**config.mk**
```make
export PLATFORM = ihp-sg13g2
export DESIGN_NAME = matadd_pipe
export DESIGN_NICKNAME = d
export VERILOG_FILES = /design/src/rtl/matadd_pipe.sv
export SDC_FILE = /design/constraint.sdc
export NUM_CORES = 1
export LEC_CHECK = 0
export ABC_AREA = 1
export BUFFER_PORTS_ARGS = -buffer_cell sg13g2_buf_2
export CORE_ASPECT_RATIO = 0.7
export CORE_MARGIN = 20
export CORE_UTILIZATION = 27
export DETAILED_ROUTE_END_ITERATION = 8
export SKIP_LAST_GASP = 1
export SYNTH_ARGS = -nofsm -noshare
export SYNTH_HDL_FRONTEND = slang
export SYNTH_SLANG_ARGS = --single-unit
```
**constraint.sdc**
```tcl
create_clock -name clk -period 7.3 [get_ports clk]
set_clock_uncertainty 0.15 [all_clocks]
set_input_delay 2.19 -clock clk [delete_from_list [all_inputs] [get_ports clk]]
set_output_delay 2.19 -clock clk [all_outputs]
set_load 0.02 [all_outputs]
```
**src/rtl/matadd_pipe.sv**
```systemverilog
// Streaming ROWSxCOLS signed matrix add/subtract with wrap or saturate per beat.
// Two registered stages with valid/ready on both sides; one matrix per cycle.
module matadd_pipe #(
  parameter int ROWS  = 2,
  parameter int COLS  = 3,
  parameter int WIDTH = 32
) (
  input  logic                        clk,
  input  logic                        rst,
  input  logic                        in_valid,
  output logic                        in_ready,
  input  logic [1:0]                  in_op,
  input  logic [ROWS*COLS*WIDTH-1:0]  in_a,
  input  logic [ROWS*COLS*WIDTH-1:0]  in_b,
  output logic                        out_valid,
  input  logic                        out_ready,
  output logic [ROWS*COLS*WIDTH-1:0]  out_res,
  output logic [ROWS*COLS-1:0]        out_ovf
);

  localparam int N  = ROWS * COLS;
  localparam int DW = N * WIDTH;

  typedef enum logic [1:0] {
    OP_ADD_WRAP = 2'd0,
    OP_SUB_WRAP = 2'd1,
    OP_ADD_SAT  = 2'd2,
    OP_SUB_SAT  = 2'd3
  } op_e;

  logic          s1_valid_q, s1_valid_d;
  logic [DW-1:0] s1_a_q, s1_a_d;
  logic [DW-1:0] s1_b_q, s1_b_d;
  op_e           s1_op_q, s1_op_d;

  logic          s2_valid_q, s2_valid_d;
  logic [DW-1:0] s2_res_q, s2_res_d;
  logic [N-1:0]  s2_ovf_q, s2_ovf_d;

  logic s1_load, s2_load, accept;
  logic op_sub, op_sat;

  // Flow control: S2 drains into the consumer, S1 refills whenever it empties into S2.
  always_comb begin
    s2_load    = s1_valid_q && (!s2_valid_q || out_ready);
    s1_load    = !s1_valid_q || s2_load;
    in_ready   = !rst && s1_load;
    accept     = in_valid && in_ready;
    s1_valid_d = s1_load ? accept : s1_valid_q;
    s1_a_d     = accept ? in_a : s1_a_q;
    s1_b_d     = accept ? in_b : s1_b_q;
    s1_op_d    = accept ? op_e'(in_op) : s1_op_q;
    s2_valid_d = s2_load || (s2_valid_q && !out_ready);
  end

  assign op_sub = (s1_op_q == OP_SUB_WRAP) || (s1_op_q == OP_SUB_SAT);
  assign op_sat = (s1_op_q == OP_ADD_SAT)  || (s1_op_q == OP_SUB_SAT);

  // Each element is evaluated one bit wider so the true result and its overflow are exact.
  always_comb begin
    logic [WIDTH:0] ext_a, ext_b, sum;
    logic           ovf;
    s2_res_d = s2_res_q;
    s2_ovf_d = s2_ovf_q;
    ext_a    = '0;
    ext_b    = '0;
    sum      = '0;
    ovf      = 1'b0;
    if (s2_load) begin
      for (int k = 0; k < N; k++) begin
        ext_a = {s1_a_q[k*WIDTH + WIDTH-1], s1_a_q[k*WIDTH +: WIDTH]};
        ext_b = {s1_b_q[k*WIDTH + WIDTH-1], s1_b_q[k*WIDTH +: WIDTH]};
        sum   = op_sub ? (ext_a - ext_b) : (ext_a + ext_b);
        ovf   = sum[WIDTH] ^ sum[WIDTH-1];
        s2_ovf_d[k] = ovf;
        if (op_sat && ovf)
          s2_res_d[k*WIDTH +: WIDTH] = sum[WIDTH] ? {1'b1, {(WIDTH-1){1'b0}}}
                                                  : {1'b0, {(WIDTH-1){1'b1}}};
        else
          s2_res_d[k*WIDTH +: WIDTH] = sum[WIDTH-1:0];
      end
    end
  end

  // NOTE: sequential state uses non-blocking assignments so every flop samples pre-edge values.
  always_ff @(posedge clk) begin
    if (rst) begin
      s1_valid_q <= 1'b0;
      s2_valid_q <= 1'b0;
      s2_res_q   <= '0;
      s2_ovf_q   <= '0;
    end else begin
      s1_valid_q <= s1_valid_d;
      s2_valid_q <= s2_valid_d;
      s2_res_q   <= s2_res_d;
      s2_ovf_q   <= s2_ovf_d;
    end
  end

  // NOTE: S1 operands are qualified by s1_valid_q, so they carry no reset; the S2
  // result is reset only because the outputs must read zero straight after reset.
  always_ff @(posedge clk) begin
    s1_a_q  <= s1_a_d;
    s1_b_q  <= s1_b_d;
    s1_op_q <= s1_op_d;
  end

  assign out_valid = s2_valid_q;
  assign out_res   = s2_res_q;
  assign out_ovf   = s2_ovf_q;

endmodule

```
==> results.sh, run 1 <==
export IMPL_drv_cap=0
export IMPL_cts_setup_buffers=0
export IMPL_max_slew_margin_pct=76.7
export IMPL_hold_depth=2
export IMPL_grt_pass1_wl_mm=236
export IMPL_netlist_area_sq_mm=0.0650
export IMPL_syn2layout_area_growth_pct=19.3
export IMPL_yosysSeqAreaShare_pct=44.2
export IMPL_p_int_mw=7.70
export IMPL_highest_layer="Metal5"
export IMPL_cts_buffers=91
export IMPL_pre_cts_ws_ns=2.08
export IMPL_antenna_found_initial=0
export IMPL_fin_crit_sh_pct=69.7
export IMPL_synth_cell_types=36
export IMPL_ys_warn_count=1
export IMPL_grtUsageTotal_pct=7.24
export IMPL_tap_cell_count=0
export IMPL_cp_max_fo=8
export IMPL_wl_metal4_mm=2.87
export IMPL_ant_nets=0
export IMPL_rows=107
export IMPL_crit_slowest_cell="buf_1"
export IMPL_p_leak_nw=10300
export IMPL_fp_dieW_microns=626
export IMPL_drive_gt1_share_pct=15.4
export IMPL_run_status="finished, violations left"
export IMPL_seq_power_share_pct=45.6
export IMPL_path_common_cell="nand2_1"
export IMPL_avgSynthCellArea_sq_um=14.2
export IMPL_fmax_ghz=0.197
export IMPL_clock_sinks=586
export IMPL_hpwl_mm=137
export IMPL_final_nets=6263
export IMPL_grt_pass1_vias=32200
export IMPL_end_kind="flip-flop"
export IMPL_multi_input_area_sq_mm=0.0298
export IMPL_register_area_sq_mm=0.0287
export IMPL_wl_per_cell_microns=27.5
export IMPL_overflow=0
export IMPL_switching_power_mw=2.89
export IMPL_final_max_slew_viol_count=0
export IMPL_drv_fanout=1
export IMPL_drcViolationCount=0
export IMPL_start_util_pct=27.4
export IMPL_mostFrequentLayoutCell="nand2_1"
export IMPL_setup_violations_final=0
export IMPL_path_clk_slew_ns=0.03
export IMPL_place_congestion=0.547
export IMPL_violations="fanout limit"
export IMPL_final_util_pct=32.7
export IMPL_dr_pass1_iters=5
export IMPL_critPathMaxStageDelay_ns=0.30
export IMPL_hold_viol=0
export IMPL_ios=590
export IMPL_arrival_ns=5.18
export IMPL_tns_ns=0
export IMPL_tritoncts="built"
export IMPL_switching_share_pct=27.2
export IMPL_crit_type="flip-flop to flip-flop"
export IMPL_rsz0062_at_grt="no"
export IMPL_fin_crit_ns=5.09
export IMPL_start_kind="flip-flop"
export IMPL_cts_root_buf="buf_16"
export IMPL_vdd_drop_max_mv=4.08
export IMPL_grt_start_max_net_pins=17
export IMPL_die_h_microns=450
export IMPL_drtIter0Drc=1227
export IMPL_synthTopCellsByArea="dfrbpq_1, a21oi_1, nand2_1"
export IMPL_wl_metal3_mm=76.6
export IMPL_clk_latency_ns=0.37
export IMPL_core_sq_mm=0.237
export IMPL_synth_seq_cells=586
export IMPL_vias=30800
export IMPL_synth_top_area_share_pct=44.2
export IMPL_wl_mm=162
export IMPL_reg2reg_depth=45
export IMPL_holdWs_ns=0.150
export IMPL_tightest_slew_ns=0.585
export IMPL_syn_instance_count=4561
export IMPL_p_clk_share_pct=28.4
export IMPL_cp_required_ns=7.40
export IMPL_cts_htree_levels=4
export IMPL_clock_path_buffers=3
export IMPL_cts_resized=0
export IMPL_p_per_area_mw_per_mm2=137
export IMPL_hold_buffers=0
export IMPL_final_cell_mix="nand2_1, nor2_1, a21oi_1"
export IMPL_fillers=15800
export IMPL_via_per_inst=5.24
export IMPL_drt_metal2_wl_mm=82.1
export IMPL_yosysTopAreaCell="dfrbpq_1"
export IMPL_power_frac_comb_pct=26.0
export IMPL_port_buffers=589
export IMPL_layout_setup_ws_ns=2.21
export IMPL_hp_class="flip-flop to flip-flop"
export IMPL_design_die_area_sq_mm=0.282
==> synth_stat cells (all sizes together) <==
| cell type | instances |
|---|---|
| nand2 | 827 |
| nor2 | 687 |
| a21oi | 630 |
| dfrbpq | 586 |
| inv | 532 |
| xnor2 | 292 |
| o21ai | 290 |
| buf | 222 |
| nand2b | 113 |
| nand3 | 102 |
| xor2 | 79 |
| mux2 | 63 |
| nor2b | 46 |
| and2 | 24 |
| or2 | 19 |
| nand3b | 18 |
| nand4 | 11 |
| nor3 | 9 |
| a22oi | 6 |
| a21o | 2 |
| a221oi | 2 |
| tiehi | 1 |
==> layer usage <==
| metal | global-route usage (%) | up-vias |
|---|---|---|
| Metal3 | 12.8 | 351 |
| Metal2 | 16.4 | 13600 |
| Metal1 | - | 16900 |
| Metal4 | 0.0827 | 2 |
| Metal5 | 0 | - |
==> final cells by class <==
type	instances	share of cell area (%)
Antenna cell	1	0.00702
Clock buffer	98	5.73
Inverter	532	3.88
Multi-Input combinational cell	3220	38.5
Sequential cell	586	37.0
Tie cell	586	5.49
Timing Repair Buffer	856	9.39
==> path summary, 6_finish.rpt <==
| path | startpoint | end | slack, ns |
|---|---|---|---|
| setup / recovery | s1_op_q[0]$_DFFE_PP_ | out_res[44]$_SDFFE_PP0P_ | 2.21 |
| hold / removal | s1_a_q[74]$_DFFE_PP_ | s1_a_q[74]$_DFFE_PP_ | 0.15 |
| setup reg to reg | s1_op_q[0]$_DFFE_PP_ | out_res[44]$_SDFFE_PP0P_ | 2.21 |
| hold reg to reg | s1_a_q[74]$_DFFE_PP_ | s1_a_q[74]$_DFFE_PP_ | 0.15 |
==> through the flow <==
stage	std cells	cell area (sq um)	total power, mW
after floorplan	5146	69200	7.16
after global placement	5780	73100	7.59
after detailed placement	5780	73100	7.63
after CTS	5878	77500	10.7
after global routing	5878	77500	11.2
final	5879	77500	10.6
==> power by group through the flow <==
stage / Sequential (mW) / Combinational (mW) / Clock [mW]
6_report: 4.83 / 2.76 / 3.01
5_1_grt: 4.86 / 3.12 / 3.18
4_1_cts: 4.84 / 2.78 / 3.06
3_5_place_dp: 4.87 / 2.77 / 0
3_3_place_gp: 4.86 / 2.73 / 0
2_1_floorplan: 4.86 / 2.30 / 0
==> state kept, by name, indices dropped and copies added, names as in the netlist <==
register,flops
s1_a_q,192
s1_op_q,2
out_res,192
s1_valid_q,1
out_valid,1
out_ovf,6
s1_b_q,192
==> logic make-up (layout without fill, tap and decap cells) <==
| kind of cell | after synthesis | after routing | synth area share (%) |
|---|---|---|---|
| mux | 63 | 63 | 1.76 |
| xor+xnor | 371 | 371 | 8.29 |
| other cells | 1 | 587 | 0.0112 |
| buf+inv | 754 | 1486 | 9.90 |
| flops | 586 | 586 | 44.2 |
| simple gates | 1856 | 1856 | 22.6 |
| compound gates | 930 | 930 | 13.2 |
==> worst max-delay path, delay by kind of cell (launching register included) <==
family,cells,cell delay (ns)
AO/OA/AOI/OAI,2,0.19
XOR/XNOR,1,0.14
buffers and inverters,8,1.76
flip-flops,1,0.21
AND/OR/NAND/NOR,34,2.51
Note: power is estimated with default switching activity, not from simulation.
==> run 2: changes to the inputs <==
Clock period 7.3 ns to 4.3 ns, I/O delays scaled along.
==> run 2 against run 1 <==
The run still ends with fanout limit unresolved. Fmax increased by 20%. Highest routed layer unchanged. Global-route usage grew 0.066 points. Largest cell class unchanged. Via count is 4.7% higher. Total power grew 84%. Hold slack about the same. Core utilization rose by 2.2 points. Sequential power up 70%. Die area is the same.
==> results.sh, run 2 (synthesized netlist as in run 1, its figures left out) <==
export IMPL_mostFrequentLayoutCell="buf_2"
export IMPL_cts_root_buf="buf_16"
export IMPL_violations="fanout limit"
export IMPL_end_kind="flip-flop"
export IMPL_rows=107
export IMPL_fp_dieW_microns=626
export IMPL_drcViolationCount=0
export IMPL_switching_power_mw=5.43
export IMPL_tritoncts="built"
export IMPL_dr_pass1_iters=4
export IMPL_hold_viol=0
export IMPL_path_common_cell="nor2_2"
export IMPL_overflow=0
export IMPL_register_area_sq_mm=0.0287
export IMPL_grt_start_max_net_pins=17
export IMPL_antenna_found_initial=4
export IMPL_hold_buffers=0
export IMPL_port_buffers=589
export IMPL_fmax_ghz=0.237
export IMPL_crit_slowest_cell="nand3_1"
export IMPL_vdd_drop_max_mv=10.4
export IMPL_final_nets=6542
export IMPL_run_status="finished, violations left"
export IMPL_start_util_pct=27.4
export IMPL_arrival_ns=4.31
export IMPL_clock_path_buffers=3
export IMPL_seq_power_share_pct=42.1
export IMPL_vias=32300
export IMPL_p_per_area_mw_per_mm2=235
export IMPL_via_per_inst=5.24
export IMPL_fin_crit_sh_pct=98.3
export IMPL_drive_gt1_share_pct=21.8
export IMPL_fillers=15400
export IMPL_max_slew_margin_pct=84.6
export IMPL_hp_class="flip-flop to flip-flop"
export IMPL_drv_fanout=2
export IMPL_tap_cell_count=0
export IMPL_cts_buffers=91
export IMPL_final_util_pct=34.9
export IMPL_ios=590
export IMPL_hpwl_mm=138
export IMPL_cp_max_fo=8
export IMPL_clock_sinks=586
export IMPL_power_mw=19.5
export IMPL_drtIter0Drc=1416
export IMPL_path_clk_slew_ns=0.03
export IMPL_tightest_slew_ns=0.386
export IMPL_p_int_mw=14.1
export IMPL_wl_per_cell_microns=27.2
export IMPL_final_max_slew_viol_count=0
export IMPL_power_frac_comb_pct=31.8
export IMPL_switching_share_pct=27.9
export IMPL_setup_violations_final=0
export IMPL_clk_latency_ns=0.36
export IMPL_critPathMaxStageDelay_ns=0.19
export IMPL_p_clk_share_pct=26.2
export IMPL_grt_pass1_vias=32700
export IMPL_p_leak_nw=10100
export IMPL_fin_crit_ns=4.23
export IMPL_cp_required_ns=4.38
export IMPL_multi_input_area_sq_mm=0.0312
export IMPL_cts_htree_levels=4
export IMPL_place_congestion=0.542
export IMPL_start_kind="flip-flop"
export IMPL_grt_pass1_wl_mm=238
export IMPL_rsz0062_at_grt="yes"
export IMPL_wl_mm=168
export IMPL_design_die_area_sq_mm=0.282
export IMPL_die_h_microns=450
export IMPL_grtUsageTotal_pct=7.31
export IMPL_core_sq_mm=0.237
export IMPL_drv_cap=0
export IMPL_crit_type="flip-flop to flip-flop"
export IMPL_final_cell_mix="buf_2, nand2_1, nor2_1"
export IMPL_syn2layout_area_growth_pct=27.5
export IMPL_ant_nets=0
==> run 2: changes by cell type in the layout (fill, tap and decap cells not counted), moves of 47 or more <==
cell,previous run,this run
buf_8,0,47
buf_1,266,428
a21oi_1,605,496
nand2_2,73,225
nand2_1,754,602
a21oi_2,25,134
==> run 2: layout make-up <==
class,instances,share of cell area [%]
multi-input cells,3220,37.6
repair buffers,1135,13.5
clock buffers,98,5.37
diodes,1,0.00657
flip-flops and latches,586,34.7
tie cells,586,5.13
inverters,532,3.66
==> run 2: path summary, 6_finish.rpt <==
check                       startpoint                       end  slack, ns  depth (start not counted)
hold reg to reg   s1_b_q[56]$_DFFE_PP_      s1_b_q[56]$_DFFE_PP_       0.15                          2
hold / removal    s1_b_q[56]$_DFFE_PP_      s1_b_q[56]$_DFFE_PP_       0.15                          2
setup reg to reg   s1_b_q[0]$_DFFE_PP_  out_res[21]$_SDFFE_PP0P_       0.07                         38
setup / recovery   s1_b_q[0]$_DFFE_PP_  out_res[21]$_SDFFE_PP0P_       0.07                         38
==> run 2: worst max-delay path: cells and delay by family, from the launching register on <==
family	cells	cell delay [ns]
buffers and inverters	6	0.62
flip-flops	1	0.18
XOR/XNOR	1	0.17
AO/OA/AOI/OAI	1	0.07
AND/OR/NAND/NOR	30	2.91
==> run 2: per-stage QoR <==
stage	hold slack [ns]	setup TNS, ns	instances	worst slack (ns)	cell area (sq um)
final	0.150	0	6158	0.0743	82800
after global routing	0.165	-32.01	6157	-0.332	82800
after CTS	0.152	0	5996	0.000607	78900
after detailed placement	0.145	-5.69	5887	-0.183	74300
after global placement	0.141	0	5886	0.0132	74300
after floorplan	0.125	0	5146	0.751	69200
==> run 2: layer usage <==
metal / global-route usage, % / part of all wire, % / wire, microns / vias to the layer above
Metal4: 0.0784 / 2.1 / 3450 / 6
Metal3: 12.8 / 46 / 77600 / 480
Metal1: - / - / - / 17400
Metal2: 16.7 / 52 / 86400 / 14400
Metal5: 0 / 0.036 / 60 / -
==> run 2: power groups by stage <==
stage               clock (mW)  combinational [mW]  sequential (mW)
floorplan                    0                3.91             8.24
CTS                       5.19                5.01             8.20
detailed placement           0                4.95             8.26
finish                    5.10                6.19             8.21
global route              5.40                6.81             8.25
global placement             0                4.86             8.24
==> run 2: repair_timing <==
item / in CTS / in global routing
pin swaps: 3 / 183
setup buffers: 11 / 165
cloned: 0 / 0
resized for setup: 5 / 462
setup endpoints to repair: 69 / 197
==> run 3: changes to the inputs <==
Settings changed: CORE_UTILIZATION 27 to 50, PLACE_DENSITY from default to 0.75.
==> run 3 against run 2 <==
Total power is 2.1% lower. Combinational power down 5.3%. Highest routed layer unchanged. Register-to-register slack better by 0.03 ns. The run still ends with fanout limit unresolved. Non-clock buffer count shrank 58. Final cell count decreased by 0.96%. First-iteration DRC count grew 14%. Clock power shrank 1%. Via count rose by 0.95%. Clock-buffer cell count did not move.
==> results.sh, run 3 (synthesized netlist as in run 1, its figures left out) <==
export IMPL_clk_latency_ns=0.34
export IMPL_via_per_inst=5.34
export IMPL_reg2reg_slack_ns=0.10
export IMPL_reg2reg_depth=34
export IMPL_tightest_slew_ns=0.429
export IMPL_final_util_pct=63.7
export IMPL_wl_metal4_mm=7.33
export IMPL_design_die_area_sq_mm=0.161
export IMPL_fp_dieW_microns=471
export IMPL_overflow=0
export IMPL_port_buffers=589
export IMPL_rsz0062_at_grt="yes"
export IMPL_path_clk_slew_ns=0.03
export IMPL_ios=590
export IMPL_ant_nets=0
export IMPL_drive_gt1_share_pct=21.5
export IMPL_fin_crit_sh_pct=97.7
export IMPL_antenna_found_initial=1
export IMPL_cts_buffers=91
export IMPL_place_congestion=0.542
export IMPL_path_common_cell="nor2_2"
export IMPL_core_sq_mm=0.129
export IMPL_grt_pass1_vias=32100
export IMPL_power_mw=19.1
export IMPL_clock_sinks=586
export IMPL_rows=79
export IMPL_tritoncts="built"
export IMPL_p_per_area_mw_per_mm2=233
export IMPL_n_antenna_cell=0
export IMPL_grt_pass1_wl_mm=221
export IMPL_hpwl_mm=123
export IMPL_max_slew_margin_pct=82.9
export IMPL_mostFrequentLayoutCell="buf_2"
export IMPL_fillers=6794
export IMPL_wl_per_cell_microns=25.0
export IMPL_setup_violations_final=0
export IMPL_wl_mm=153
export IMPL_crit_slowest_cell="nand3b_1"
export IMPL_vias=32600
export IMPL_die_h_microns=342
export IMPL_dr_pass1_iters=6
export IMPL_start_util_pct=50.5
export IMPL_hold_depth=2
export IMPL_drcViolationCount=0
export IMPL_cp_required_ns=4.37
export IMPL_grt_start_max_net_pins=17
export IMPL_drt_metal2_wl_mm=82.5
export IMPL_fin_crit_ns=4.20
export IMPL_final_max_slew_viol_count=0
export IMPL_drv_fanout=1
export IMPL_cp_max_fo=7
export IMPL_vdd_drop_max_mv=12.5
export IMPL_final_nets=6484
export IMPL_p_leak_nw=3430
export IMPL_violations="fanout limit"
export IMPL_start_kind="flip-flop"
export IMPL_hold_viol=0
export IMPL_crit_type="flip-flop to flip-flop"
export IMPL_syn2layout_area_growth_pct=26.0
export IMPL_fmax_ghz=0.238
export IMPL_final_cell_mix="buf_2, nand2_1, nor2_1"
export IMPL_tap_cell_count=0
export IMPL_arrival_ns=4.27
export IMPL_wl_metal3_mm=62.8
export IMPL_critPathMaxStageDelay_ns=0.20
export IMPL_drv_cap=0
export IMPL_drtIter0Drc=1609
export IMPL_cts_htree_levels=4
export IMPL_hold_buffers=0
export IMPL_clock_path_buffers=3
export IMPL_end_kind="flip-flop"
export IMPL_cts_root_buf="buf_16"
export IMPL_hp_class="flip-flop to flip-flop"
export IMPL_grtUsageTotal_pct=11.6
export IMPL_run_status="finished, violations left"
run 3: worst max-delay path: cells and delay by family (launching register included):
kind            cells  cell delay [ns]
compound gates      2             0.20
xor+xnor            2             0.33
buf+inv             4             0.35
flops               1             0.19
simple gates       26             2.88
run 3: path summary, 6_finish.rpt:
kind,from,to
setup / recovery,s1_b_q[160]$_DFFE_PP_,out_res[160]$_SDFFE_PP0P_
hold / removal,s1_a_q[165]$_DFFE_PP_,s1_a_q[165]$_DFFE_PP_
setup reg to reg,s1_b_q[160]$_DFFE_PP_,out_res[160]$_SDFFE_PP0P_
hold reg to reg,s1_a_q[165]$_DFFE_PP_,s1_a_q[165]$_DFFE_PP_
run 3: where the power goes:
part	internal, mW	switching (mW)
Clock	3.31	1.72
Sequential	7.97	0.232
Combinational	2.59	3.27
Total	13.9	5.22
run 3: routing by layer:
layer / GRT usage [%] / part of all wire (%)
Metal5: 0 / 0.013
Metal4: 0.733 / 4.8
Metal2: 29.0 / 54
Metal3: 18.1 / 41
run 3: area by class of cell:
class	count	area (sq um)	area share [%]
sequential	586	28700	35.1
multi-input combinational	3220	31000	37.9
inverter	532	3040	3.71
clock buffer	98	4450	5.43
tie	586	4250	5.19
timing repair buffer	1077	10400	12.7
run 3: metrics by stage:
stage	setup TNS [ns]	area [sq um]	cells	hold slack (ns)	setup WS [ns]
after global placement	-0.595	73600	5814	0.141	-0.0488
after floorplan	0	69200	5146	0.125	0.751
after CTS	0	78200	5924	0.151	0.000133
final	0	81900	6099	0.149	0.101
after global routing	-19.72	81900	6099	0.166	-0.192
after detailed placement	-8.50	73600	5815	0.143	-0.197
run 3: what timing repair did:
item,in CTS,in global routing
resized for setup,6,443
pin swaps,5,167
setup buffers,11,175
endpoints found under the setup margin,93,197
